### src/rtl/sqrt_controller.sv
`default_nettype none
// ============================================================================
//  Module      : sqrt_controller
//  Description : Moore control FSM that sequences the square-root Data_Path
//                through load, an add/compare loop and result capture.
//                Provides a level go/done handshake, an iteration count and
//                a saturation flag for runs cut short by MAX_ITER.
//  Revision    : 1.0 - initial release
// ============================================================================
module sqrt_controller #(
    parameter int MAX_ITER = 15,
    parameter int ITER_W   = 4
) (
    input  logic              clk,
    input  logic              clr,
    input  logic              go,
    input  logic              greater,
    output logic              en_a,
    output logic              en_del,
    output logic              en_sq,
    output logic              en_out,
    output logic              ld_add,
    output logic              busy,
    output logic              done,
    output logic              sat,
    output logic [ITER_W-1:0] iter
);

    localparam logic [2:0] IDLE = 3'd0;
    localparam logic [2:0] LOAD = 3'd1;
    localparam logic [2:0] TEST = 3'd2;
    localparam logic [2:0] ADD  = 3'd3;
    localparam logic [2:0] OUT  = 3'd4;
    localparam logic [2:0] DONE = 3'd5;

    localparam logic [ITER_W-1:0] ITER_LIMIT = ITER_W'(MAX_ITER);

    logic [2:0] state;
    logic [2:0] next_state;

    // Whether the loop must stop on this TEST cycle for lack of convergence.
    logic at_limit;
    assign at_limit = (iter >= ITER_LIMIT);

    // Next-state logic; greater only matters in TEST and has priority over
    // the iteration limit.
    always_comb begin
        next_state = state;
        case (state)
            IDLE: if (go) next_state = LOAD;
            LOAD: next_state = TEST;
            TEST: begin
                if (greater)       next_state = OUT;
                else if (at_limit) next_state = OUT;
                else               next_state = ADD;
            end
            ADD:  next_state = TEST;
            OUT:  next_state = DONE;
            DONE: if (!go) next_state = IDLE;
            default: next_state = IDLE;
        endcase
    end

    // State register; clr forces IDLE immediately so every output drops.
    always_ff @(posedge clk or posedge clr) begin
        if (clr) state <= IDLE;
        else     state <= next_state;
    end

    // Iteration count and saturation flag: cleared when a run starts, held
    // through DONE and IDLE so the last run can be inspected afterwards.
    always_ff @(posedge clk or posedge clr) begin
        if (clr) begin
            iter <= '0;
            sat  <= 1'b0;
        end else begin
            case (state)
                IDLE: begin
                    if (go) begin
                        iter <= '0;
                        sat  <= 1'b0;
                    end
                end
                TEST: begin
                    if (!greater && at_limit) sat <= 1'b1;
                end
                ADD: begin
                    // ADD is only reachable below the limit; the guard keeps
                    // the counter from wrapping regardless.
                    if (!at_limit) iter <= iter + 1'b1;
                end
                default: ;
            endcase
        end
    end

    // Moore output decode from the state register only.
    always_comb begin
        en_a   = 1'b0;
        en_del = 1'b0;
        en_sq  = 1'b0;
        en_out = 1'b0;
        ld_add = 1'b0;
        busy   = 1'b0;
        done   = 1'b0;
        case (state)
            LOAD: begin
                en_a   = 1'b1;
                en_sq  = 1'b1;
                en_del = 1'b1;
                busy   = 1'b1;
            end
            TEST: busy = 1'b1;
            ADD: begin
                en_sq  = 1'b1;
                en_del = 1'b1;
                ld_add = 1'b1;
                busy   = 1'b1;
            end
            OUT: begin
                en_out = 1'b1;
                busy   = 1'b1;
            end
            DONE: done = 1'b1;
            default: ;
        endcase
    end

endmodule
`default_nettype wire

### config.mk
export PLATFORM = asap7
export DESIGN_NAME = sqrt_controller
export DESIGN_NICKNAME = d
export VERILOG_FILES = /design/src/rtl/sqrt_controller.sv
export SDC_FILE = /design/constraint.sdc
export NUM_CORES = 1
export LEC_CHECK = 0
export BUFFER_PORTS_ARGS = -buffer_cell BUFx2_ASAP7_75t_R
export CORE_MARGIN = 1
export CORE_UTILIZATION = 40
export CORNER = TC
export CTS_BUF_LIST = BUFx8_ASAP7_75t_R
export DETAILED_ROUTE_END_ITERATION = 8
export PLACE_DENSITY_LB_ADDON = 0.2
export SLEW_MARGIN = 30
export SYNTH_ARGS = -nofsm -noshare
export SYNTH_HDL_FRONTEND = slang
export SYNTH_SLANG_ARGS = --single-unit
### constraint.sdc
# times in ps, capacitances in fF
create_clock -name clk -period 230 [get_ports clk]
set_input_delay 46 -clock clk [delete_from_list [all_inputs] [get_ports clk]]
set_output_delay 46 -clock clk [all_outputs]
set_load 0.5 [all_outputs]
==> results.txt, run 1 <==
The checks that failed: setup timing. The power per unit of standard cell area was 27600 nW/µm². In this run the standard cell core region covers 17.5 µm². The library cells used most frequently in the layout, excluding fill and tap cells, are BUFx3_ASAP7_75t_R (21), BUFx2_ASAP7_75t_R (12), INVx1_ASAP7_75t_R (8), DFFASRHQNx1_ASAP7_75t_R (8), TIEHIx1_ASAP7_75t_R (8). Setup violations remaining at the end of the flow were counted as 2. The number of cells on the worst reg-to-reg path is 5. The critical path's largest stage delay is 66 ps, and the worst voltage drop across the vdd grid is 9.12 mV. A synthesized cell averages 0.130 µm². Summing every instance area after synthesis gives 7.57 µm². The launch point of the worst reg-to-reg path is state[2]$_DFFE_PP0P_.

Capturing point of the worst reg2reg path: iter[2]$_DFFE_PP0P_. Setup repair after global routing could not meet its margin everywhere. The run gives 2 as the buffer levels on the longest clock path. The tools report the capturing instance or port of the critical path as busy.

The leading cell type in the layout, fill and taps excluded is BUFx3_ASAP7_75t_R. Count of warnings emitted by yosys: 1. After synthesis, the netlist uses 24 different library cells.

Total routing usage reported by global routing: 0.0554. Walking the worst path, the cells encountered are AND2x2 > XNOR2x2 > BUFx3. In this run the tool buffered the top-level ports with 15 buffer cells. The die is 6.35 µm wide. The floorplan has 15 rows.

The share of post-route cells with drive strength above 1 came out at 0.551. Counting I/O delays and the setup requirement, the final critical path takes 235 ps. The critical path start-end classification is flip-flop to output pin. The final setup slack of the worst path is -4.84 ps. For the minimum setup slack among reg-to-reg paths, the log shows 17 ps. STA classifies the critical path startpoint as a flip-flop. In this run the count of I/O pins placed on the die edge is 16. The number of design rule violations left after detail routing was 0; the worst clock skew was 0.760 ps.

For the source-to-sink clock delay at the later pin of the worst-skew pair, the log shows 41 ps. Data on the critical path is required at its endpoint by 184 ps. The flow ran to the end, but the final reports show violations.

TritonCTS built the clock tree. The detailed router finished its first iteration with 26 violations. The total count of max-transition violations in the final report is 0. The start point of the critical path was state[0]$_DFFE_PP0P_. The end-of-flow core utilization came out at 0.687.

The relative area change from synthesis to final layout works out to 58.8%. The post-cts hold buffer count came out at 0. The chip height is 6.35 µm. In this run the worst path has a maximum fanout of 3. The share of power burned in the clock network is 0.179. The detailed-route vias per instance is 5.41, and the switching power of the nets is 0.112 mW. The number of placed instances, taps included came out at 112. In this run the clock root is driven by a BUFx8_ASAP7_75t_R.

Clock net sink count: 8. Global routing finished with a remaining overflow of 0. The power after layout came out at 0.332 mW.

Across the run, the number of max-cap violations was 0. The HPWL after detailed placement is 114 µm. The congestion estimate from routability-driven global placement came to 0.510.

The post-route fraction of the period consumed by the critical path works out to 1.02. STA classifies the critical path endpoint as an output pin. The repair_antennas step left the layout with diodes totalling 0. The max-slew headroom at the worst pin was 0.779; the internal power summed over all cells was 0.220 mW. The tools report the level count of the clock H-tree as 1. The CTS buffer count came out at 3. The first TritonRoute pass finished after 3 iterations.

The count of nets left with antenna violations after detail routing is 0, and the average wire length per cell after detail routing is 1.29 µm. The slowest stage of the critical path is the DFFASRHQNx1_ASAP7_75t_R cell. Entering global routing, the biggest net connects 9 pins. In this run the static leakage power is 10.6 nW.

The tightest min-delay check is of the input pin to async pin type. The routed layout has 692 vias. The power share of the combinational group is 0.629.

The logs give 0.193 for the proportion of power drawn by flip-flops and latches and 128 for the number of non-filler instances in the completed layout. The die covers 40.3 µm². For the instance count of the mapped netlist, the log shows 58.

STA puts the critical path data arrival time at 189 ps. The switching power as a share of total power was 0.337. For this run, the top clock speed supported by timing is 4260 MHz.

The proportion of synthesized chip area in sequential cells came out at 0.401. After the last flow step, the layout net total stands at 104. On the final layout, the worst hold slack is 19.8 ps.

For the via count of the first global-routing pass, the log shows 668. The total detailed-routing wirelength was 165 µm; the number of synthesized register bits was 8. After clock tree synthesis, the clock-pin slew on the worst setup and hold paths is 10 ps. The wire length of the first global-routing pass is 290 µm.

At the pin with the least slew margin, the transition time is 70.6 ps. The tools report the starting density of the core as 0.432. Setup total negative slack on the finished layout was measured at -8.18 ps.

For the final hold violation count, the log shows 0.
sequential cells by signal, indices dropped and copies added (netlist names):
signal,flops
iter,4
sat,1
state,3
worst min path at each step:
stage                           endpoint  cells past startpoint
global placement         sat$_DFFE_PP0P_                      1
finish              state[0]$_DFFE_PP0P_                      2
detailed placement       sat$_DFFE_PP0P_                      1
global route             sat$_DFFE_PP0P_                      2
floorplan            iter[0]$_DFFE_PP0P_                      1
CTS                  iter[0]$_DFFE_PP0P_                      2
layout make-up:
cell class	count	area (µm²)
Timing Repair Buffer	34	2.86
Tie cell	8	0.350
Fill cell	102	5.48
Sequential cell	8	3.03
Tap cell	30	0.875
Multi-Input combinational cell	35	3.89
Clock buffer	3	0.525
Inverter	10	0.481
per-layer routing:
metal	global-route usage	routed length [µm]	up-vias
M1	-	-	272
M2	0.117	60	375
M3	0.110	86	37
M4	0.0258	14	8
M5	0.0169	3	0
M6	0	0	0
M7	0	0	-
power by group through the flow:
stage / registers [mW] / logic [mW] / clock network [mW]
6_report: 0.0639 / 0.209 / 0.0594
5_1_grt: 0.0649 / 0.218 / 0.0609
4_1_cts: 0.0639 / 0.196 / 0.0596
3_5_place_dp: 0.0741 / 0.141 / 0
3_3_place_gp: 0.0739 / 0.140 / 0
2_1_floorplan: 0.0644 / 0.112 / 0
Yosys cell counts:
master,instances,share of area
OR3x1_ASAP7_75t_R,1,0.012
OR4x1_ASAP7_75t_R,5,0.067
INVx3_ASAP7_75t_R,1,0.0096
INVx2_ASAP7_75t_R,1,0.0077
NAND2x1_ASAP7_75t_R,1,0.012
AND4x2_ASAP7_75t_R,2,0.031
TIEHIx1_ASAP7_75t_R,1,0.0058
OA211x2_ASAP7_75t_R,2,0.031
INVx1_ASAP7_75t_R,8,0.046
MAJx2_ASAP7_75t_R,1,0.017
AO21x1_ASAP7_75t_R,1,0.012
OAI21x1_ASAP7_75t_R,2,0.031
NOR2x1_ASAP7_75t_R,1,0.012
AO32x1_ASAP7_75t_R,2,0.031
BUFx2_ASAP7_75t_R,4,0.039
OR5x1_ASAP7_75t_R,1,0.015
OAI22x1_ASAP7_75t_R,1,0.019
AOI21x1_ASAP7_75t_R,2,0.031
DFFASRHQNx1_ASAP7_75t_R,8,0.40
OA21x2_ASAP7_75t_R,1,0.013
AND3x1_ASAP7_75t_R,4,0.046
AND2x2_ASAP7_75t_R,3,0.035
XNOR2x2_ASAP7_75t_R,2,0.042
OR2x2_ASAP7_75t_R,3,0.035
logic make-up (layout without fill, tap and decap cells):
group	after synthesis	after routing	share of synthesized area
adder cells (fa/ha/maj)	1	1	0.0173
other	1	8	0.00578
XOR/XNOR	2	2	0.0424
flip-flops	8	8	0.401
AO/OA/AOI/OAI	11	11	0.168
buffers and inverters	14	47	0.102
AND/OR/NAND/NOR	21	21	0.264
critical path: cells and delay by family (launching register included):
kind                      cells  cell delay, ps
DFF                           1              66
xor gates and xnor gates      1              35
and+or+nand+nor               1              29
buffers and inverters         1              17
per-stage QoR:
step	worst slack [ps]	area, µm²
2_1_floorplan	13.4	7.87
3_3_place_gp	14.5	10.1
3_5_place_dp	13.2	10.1
4_1_cts	-5.00	11.8
5_1_grt	-8.08	12.0
6_report	-4.84	12.0
what timing repair did:
action,4_1_cts,5_1_grt
endpoints found under the setup margin,7,6
hold endpoints to repair,0,0
setup buffers,11,2
pin swaps,2,2
gates resized for setup,4,2
No activity file was read; power rests on OpenSTA's default activity.
==> run 2: changes to the inputs <==
==> constraint.sdc (replaced) <==
# times in ps, capacitances in fF
create_clock -name clk -period 230 [get_ports clk]
set_input_delay 11.5 -clock clk [delete_from_list [all_inputs] [get_ports clk]]
set_output_delay 11.5 -clock clk [all_outputs]
set_load 0.5 [all_outputs]
==> results.txt, run 2 (synthesis gave the netlist of run 1 again) <==
The flow ran to the end, and the final reports show no timing, DRC or antenna violations. Summed over all layers, the global routing overflow is 0. The clock net sink count was 8; the count of input and output buffers was 15. The setup slack at placement was 30.3 ps. Of all nets on the critical path, the largest fanout is 7. Routability-driven placement finished with a final weighted congestion of 0.513. For the leakage power figure, the log shows 9.00 nW. The layout has 108 filler cells.

The share of post-route cells with drive strength above 1 is 0.500, and the site row count is 15. The floorplan step set the die height to 6.35 µm. The buffer levels on the longest clock path was 2; the relative area change from synthesis to final layout was 45.7%. Post-CTS repair changed the size of 0 cells.

The root buffer cell chosen for the clock tree is BUFx8_ASAP7_75t_R. STA classifies the critical path endpoint as an output pin. TritonCTS built the clock tree.

In this run the register-to-register setup slack is 29 ps. The final layout contains 96 nets. The starting density of the core is 0.432, and the count of TritonRoute iterations in the first routing pass is 3. The worst voltage drop across the vdd grid was 7.92 mV; the total count of max-transition violations in the final report was 0. The floorplan step defined a die boundary enclosing 40.3 µm². STA classifies the critical path startpoint as a flip-flop.

The number of design rule violations left after detail routing came out at 0. The register with the most flip-flops in the layout has 4 of them. For this design the ratio of total power to cell area is 26100 nW/µm².

The tightest hold margin was 2.74 ps. The max-capacitance violation count was 0; the vias after detailed routing was 628. After routing, the total negative slack on setup checks comes to 0 ps. The max-slew headroom at the worst pin came out at 0.779. Counting cells, the worst reg-to-reg path comes to 4.

At the later pin of the worst-skew pair, clock insertion delay measures 41 ps. The core area is 17.5 µm². In the layout the commonest cells are BUFx2_ASAP7_75t_R (16), BUFx3_ASAP7_75t_R (10), INVx1_ASAP7_75t_R (8), DFFASRHQNx1_ASAP7_75t_R (8), TIEHIx1_ASAP7_75t_R (8). The tools report the count of nets left with antenna violations after detail routing as 0. For the final setup slack of the worst path, the log shows 15.3 ps. After clock tree synthesis, the clock-pin slew on the worst setup and hold paths is 10 ps. For the total routing usage reported by global routing, the log shows 0.0500. The post-route fraction of the period consumed by the critical path is 0.933.

For this block, the initial DRC count from the detailed router was 14. The clock arrives with 0.736 ps of skew. Subtracting the final worst setup slack from the clock period gives 215 ps.

At the worst endpoint, the arrival time is 203 ps. Class of the tightest hold or removal check: input pin to async pin. The leading cell type in the layout, fill and taps excluded was BUFx2_ASAP7_75t_R. The power after layout came out at 0.287 mW. The register with the most flip-flops is iter. Entering global routing, the biggest net connects 11 pins.

The largest registers in the layout are iter (4), state (3), sat (1). Setup repair after global routing left no endpoint under its margin. Capturing point of the worst reg2reg path: iter[2]$_DFFE_PP0P_. From left edge to right edge, the die measures 6.35 µm. Detailed placement finished with a half-perimeter wire length of 116 µm. The number of primary I/O pins was 16. The setup path with the least slack is of type flip-flop to output pin.

Based on the critical path, the design can be clocked at up to 4660 MHz. Data on the critical path is required at its endpoint by 219 ps. The end-of-flow core utilization came out at 0.630. Setup violations remaining at the end of the flow were counted as 0. After detailed routing, the number of vias per cell comes to 5.23. The startpoint identified for the worst register-to-register timing path is state[2]$_DFFE_PP0P_.

Wires add up to 150 µm. The number of antenna diodes in the final layout is 0. The final hold violation count was 0. The tools report the via count of the first global-routing pass as 588. The tools report the level count of the clock H-tree as 1. Dividing the detail-routed wire length by the instance count gives 1.25 µm.

The first global-routing pass estimated 252 µm of wire. The transition time of the tightest slew-check pin came out at 70.8 ps. The tools report the CTS buffer count as 3.
[run 2: changes by cell type in the layout (fill, tap and decap cells not counted), sizes merged]
cell  previous run  this run
BUF             37        29
[run 2: cell type report]
class | count | area (µm²) | share of cell area
Clock buffer | 3 | 0.525 | 0.0476
Inverter | 10 | 0.481 | 0.0437
Multi-Input combinational cell | 35 | 3.72 | 0.337
Sequential cell | 8 | 3.03 | 0.275
Tap cell | 30 | 0.875 | 0.0794
Tie cell | 8 | 0.350 | 0.0317
Timing Repair Buffer | 26 | 2.04 | 0.185
[run 2: how the worst max path moves through the flow]
stage	from	endpoint	slack (ps)	depth (start not counted)
final	state[0]$_DFFE_PP0P_	ld_add	15	3
after CTS	state[2]$_DFFE_PP0P_	busy	4	3
after floorplan	iter[1]$_DFFE_PP0P_	sat$_DFFE_PP0P_	13	3
after global routing	state[0]$_DFFE_PP0P_	ld_add	8	3
after global placement	state[2]$_DFFE_PP0P_	iter[2]$_DFFE_PP0P_	34	3
after detailed placement	state[2]$_DFFE_PP0P_	iter[2]$_DFFE_PP0P_	30	3
[run 2: metal layers]
layer  vias up  wire length [µm]  track usage
M1         256                 -            -
M2         331                62        0.114
M3          31                69       0.0868
M4          10                12       0.0206
M5           0                 6       0.0253
M6           0                 0            0
M7           -                 0            0
[run 2: timing repair]
action	4_1_cts	5_1_grt
cloned	0	0
pin swaps	0	0
hold buffers	1	0
endpoints found under the hold margin	8	0
setup buffers	2	1
endpoints found under the setup margin	1	1
[run 2: per-stage QoR]
stage,instances,instance area (µm²)
floorplan,65,7.87
global placement,113,10.2
detailed placement,113,10.2
CTS,119,10.9
global route,120,11.0
finish,120,11.0
[run 2: worst max-delay path, cell delays in order, from the launching register on]
cell and delay (ps):
DFFASRHQNx1_ASAP7_75t_R 78, INVx2_ASAP7_75t_R 27, AND3x1_ASAP7_75t_R 35, BUFx2_ASAP7_75t_R 21
[run 2: power by group]
part	leakage (nW)	total, mW	switching (mW)	internal (mW)
clock network	0.716	0.0589	0.0149	0.0440
registers	1.23	0.0643	0.0127	0.0516
logic	7.05	0.164	0.0731	0.0910
==> run 3: changes to the inputs <==
--- a/config.mk
+++ b/config.mk
@@ -11,6 +11,7 @@
 export CORNER = TC
 export CTS_BUF_LIST = BUFx8_ASAP7_75t_R
 export DETAILED_ROUTE_END_ITERATION = 8
+export MAX_ROUTING_LAYER = M5
 export PLACE_DENSITY_LB_ADDON = 0.2
 export SLEW_MARGIN = 30
 export SYNTH_ARGS = -nofsm -noshare
==> results.txt, run 3 (synthesis gave the netlist of run 1 again) <==
The tools report the max-slew headroom at the worst pin as 0.773. The kind of end point of the critical path is an output pin. Across all hold checks on the routed design, the worst slack comes to 2.73 ps.

The switching power as a share of total power is 0.349. Wires add up to 150 µm. The register with the most flip-flops in the layout has 4 of them. The max-capacitance violation count is 0.

Clock-pin slew was measured on the worst setup and hold paths at 10 ps. The tools report the number of non-filler instances in the completed layout as 120. The tools report the number of nets in the finished design as 96.

The register with the most flip-flops is iter. Post-route fraction of the period consumed by the critical path: 0.933. In this run the static leakage power is 9.14 nW. The die is 6.35 µm tall.

The final hold violation count is 0. The first global-routing pass estimated 258 µm of wire. The worst voltage drop across the vdd grid is 7.31 mV, and the die area is 40.3 µm². The proportion of power drawn by flip-flops and latches was 0.213; the top achievable clock speed was 4660 MHz.

The worst endpoint required time is 219 ps, and the placed standard-cell area is 10.2 µm². The worst setup path is launched from a flip-flop. The worst hold path belongs to the class input pin to async pin.

Summing all non-filler instances in the final layout gives an area of 11.1 µm². Data arrives at the worst endpoint at 203 ps. The analysis attributes to net switching a power of 0.101 mW. Leading cell type in the layout, fill and taps excluded: BUFx2_ASAP7_75t_R. The post-route minimum period was 215 ps; the HPWL after detailed placement was 119 µm. Vias after detailed routing: 614. Clock tree synthesis found a total of 8 sinks. Setup violations remaining at the end of the flow were counted as 0. The count of antenna diodes in the layout was 0; the share of power burned in the clock network was 0.203. For the number of placed instances, taps included, the log shows 113. The transition time of the tightest slew-check pin came out at 72.7 ps. The top cell types in the final layout, fill and taps aside, are BUFx2_ASAP7_75t_R (16), BUFx3_ASAP7_75t_R (9), INVx1_ASAP7_75t_R (8), DFFASRHQNx1_ASAP7_75t_R (8), TIEHIx1_ASAP7_75t_R (8). The count of input and output buffers came out at 15.

Pin count of the biggest net entering global routing: 11. The critical path start-end classification is flip-flop to output pin. The power share of the combinational group came out at 0.584.

The run finished with clean final reports. In this run, the number of DRC markers left after iteration 0 of detailed routing was 15. The level count of the clock H-tree is 1, and the detailed-route vias per instance is 5.12.

The total routing usage reported by global routing was 0.0660; the post-CTS resize count was 0. Power spread over the standard cell area amounts to 26200 nW/µm². The number of clock buffers added by TritonCTS is 3. In the routed design, unresolved DRC markers number 0.

After detailed routing, the average wire length per cell comes to 1.25 µm. The relative area change from synthesis to final layout is 46.4%. For the internal power summed over all cells, the log shows 0.189 mW.

The count of nets left with antenna violations once routing finished came out at 0. The starting density of the core is 0.432. Once routing completed, OpenROAD measured the worst setup slack at 15.4 ps. Core area: 17.5 µm². OpenSTA, run right after detailed placement, puts the worst setup slack at 31.2 ps. In the final layout, the registers with the most flip-flops are iter (4), state (3), sat (1). The via count of the first global-routing pass came out at 600. The worst clock skew came out at 0.724 ps. At the end of routability-driven placement, the weighted congestion stood at 0.532.

For the total count of max-transition violations in the final report, the log shows 0. Counting along the longest clock path gives a buffer depth of 2. The count of TritonRoute iterations in the first routing pass was 3; the width of the die was 6.35 µm. The clock root buffer is BUFx8_ASAP7_75t_R. The site row count came out at 15.

Summed over all layers, the global routing overflow is 0. Setup repair after global routing left no endpoint under its margin. TritonCTS built the clock tree.

Share of post-route cells with drive strength above 1: 0.500. In this run the worst path has a maximum fanout of 7. For the worst-skew pair, the clock arrives at the later sink with an insertion delay of 41 ps.

During I/O placement, the number of pins put on the boundary was 16. The setup TNS was 0 ps.
-- run 3: changes by cell type in the layout (fill, tap and decap cells not counted) --
cell | before | now
BUFx3_ASAP7_75t_R | 10 | 9
BUFx6f_ASAP7_75t_R | 0 | 1
-- run 3: final timing paths --
| kind | endpoint | startpoint | slack (ps) | depth (start not counted) |
|---|---|---|---|---|
| max | ld_add | state[0]$_DFFE_PP0P_ | 15 | 3 |
| min | state[0]$_DFFE_PP0P_ | clr | 3 | 3 |
| max reg2reg | iter[2]$_DFFE_PP0P_ | state[1]$_DFFE_PP0P_ | 30 | 5 |
| min reg2reg | sat$_DFFE_PP0P_ | sat$_DFFE_PP0P_ | 60 | 1 |
| max in group asynchronous | iter[3]$_DFFE_PP0P_ | clr | 212 | 3 |
| min in group clk | sat$_DFFE_PP0P_ | greater | 4 | 3 |
-- run 3: worst max-delay path, stage by stage (launching register included) --
cell                     delay (ps)
DFFASRHQNx1_ASAP7_75t_R          77
INVx2_ASAP7_75t_R                27
AND3x1_ASAP7_75t_R               35
BUFx2_ASAP7_75t_R                21
-- run 3: layout make-up --
type,instances,area [µm²]
clock buffer,3,0.525
fill,106,6.42
inverter,10,0.481
multi-input combinational,35,3.72
sequential,8,3.03
tap,30,0.875
tie,8,0.350
timing repair buffer,26,2.10
-- run 3: stage by stage --
stage               total power, mW   util
floorplan                     0.176      -
global placement              0.217  0.581
detailed placement            0.219  0.581
CTS                           0.285  0.625
global route                  0.302  0.633
finish                        0.290  0.633
-- run 3: what timing repair did --
item | 4_1_cts | 5_1_grt
hold endpoints to repair | 8 | 0
setup buffers | 2 | 1
setup endpoints to repair | 1 | 1
pin swaps | 0 | 0
hold buffers | 1 | 0
-- run 3: metal layers --
layer  share of wire  wire (µm)  global-route usage  vias to the layer above
M1                 -          -                   -                      256
M2              0.45         67               0.121                      319
M3              0.45         68              0.0907                       29
M5             0.040          6              0.0221                        0
M6                 0          0                   -                        0
M7                 0          0                   -                        -
M4             0.047          7              0.0155                       10
-- run 3: power by group through the flow --
| stage | registers, mW | logic (mW) | clock network, mW |
|---|---|---|---|
| after floorplan | 0.0644 | 0.112 | 0 |
| after global placement | 0.0699 | 0.148 | 0 |
| after detailed placement | 0.0703 | 0.149 | 0 |
| after CTS | 0.0665 | 0.160 | 0.0593 |
| after global routing | 0.0626 | 0.178 | 0.0606 |
| final | 0.0617 | 0.170 | 0.0591 |
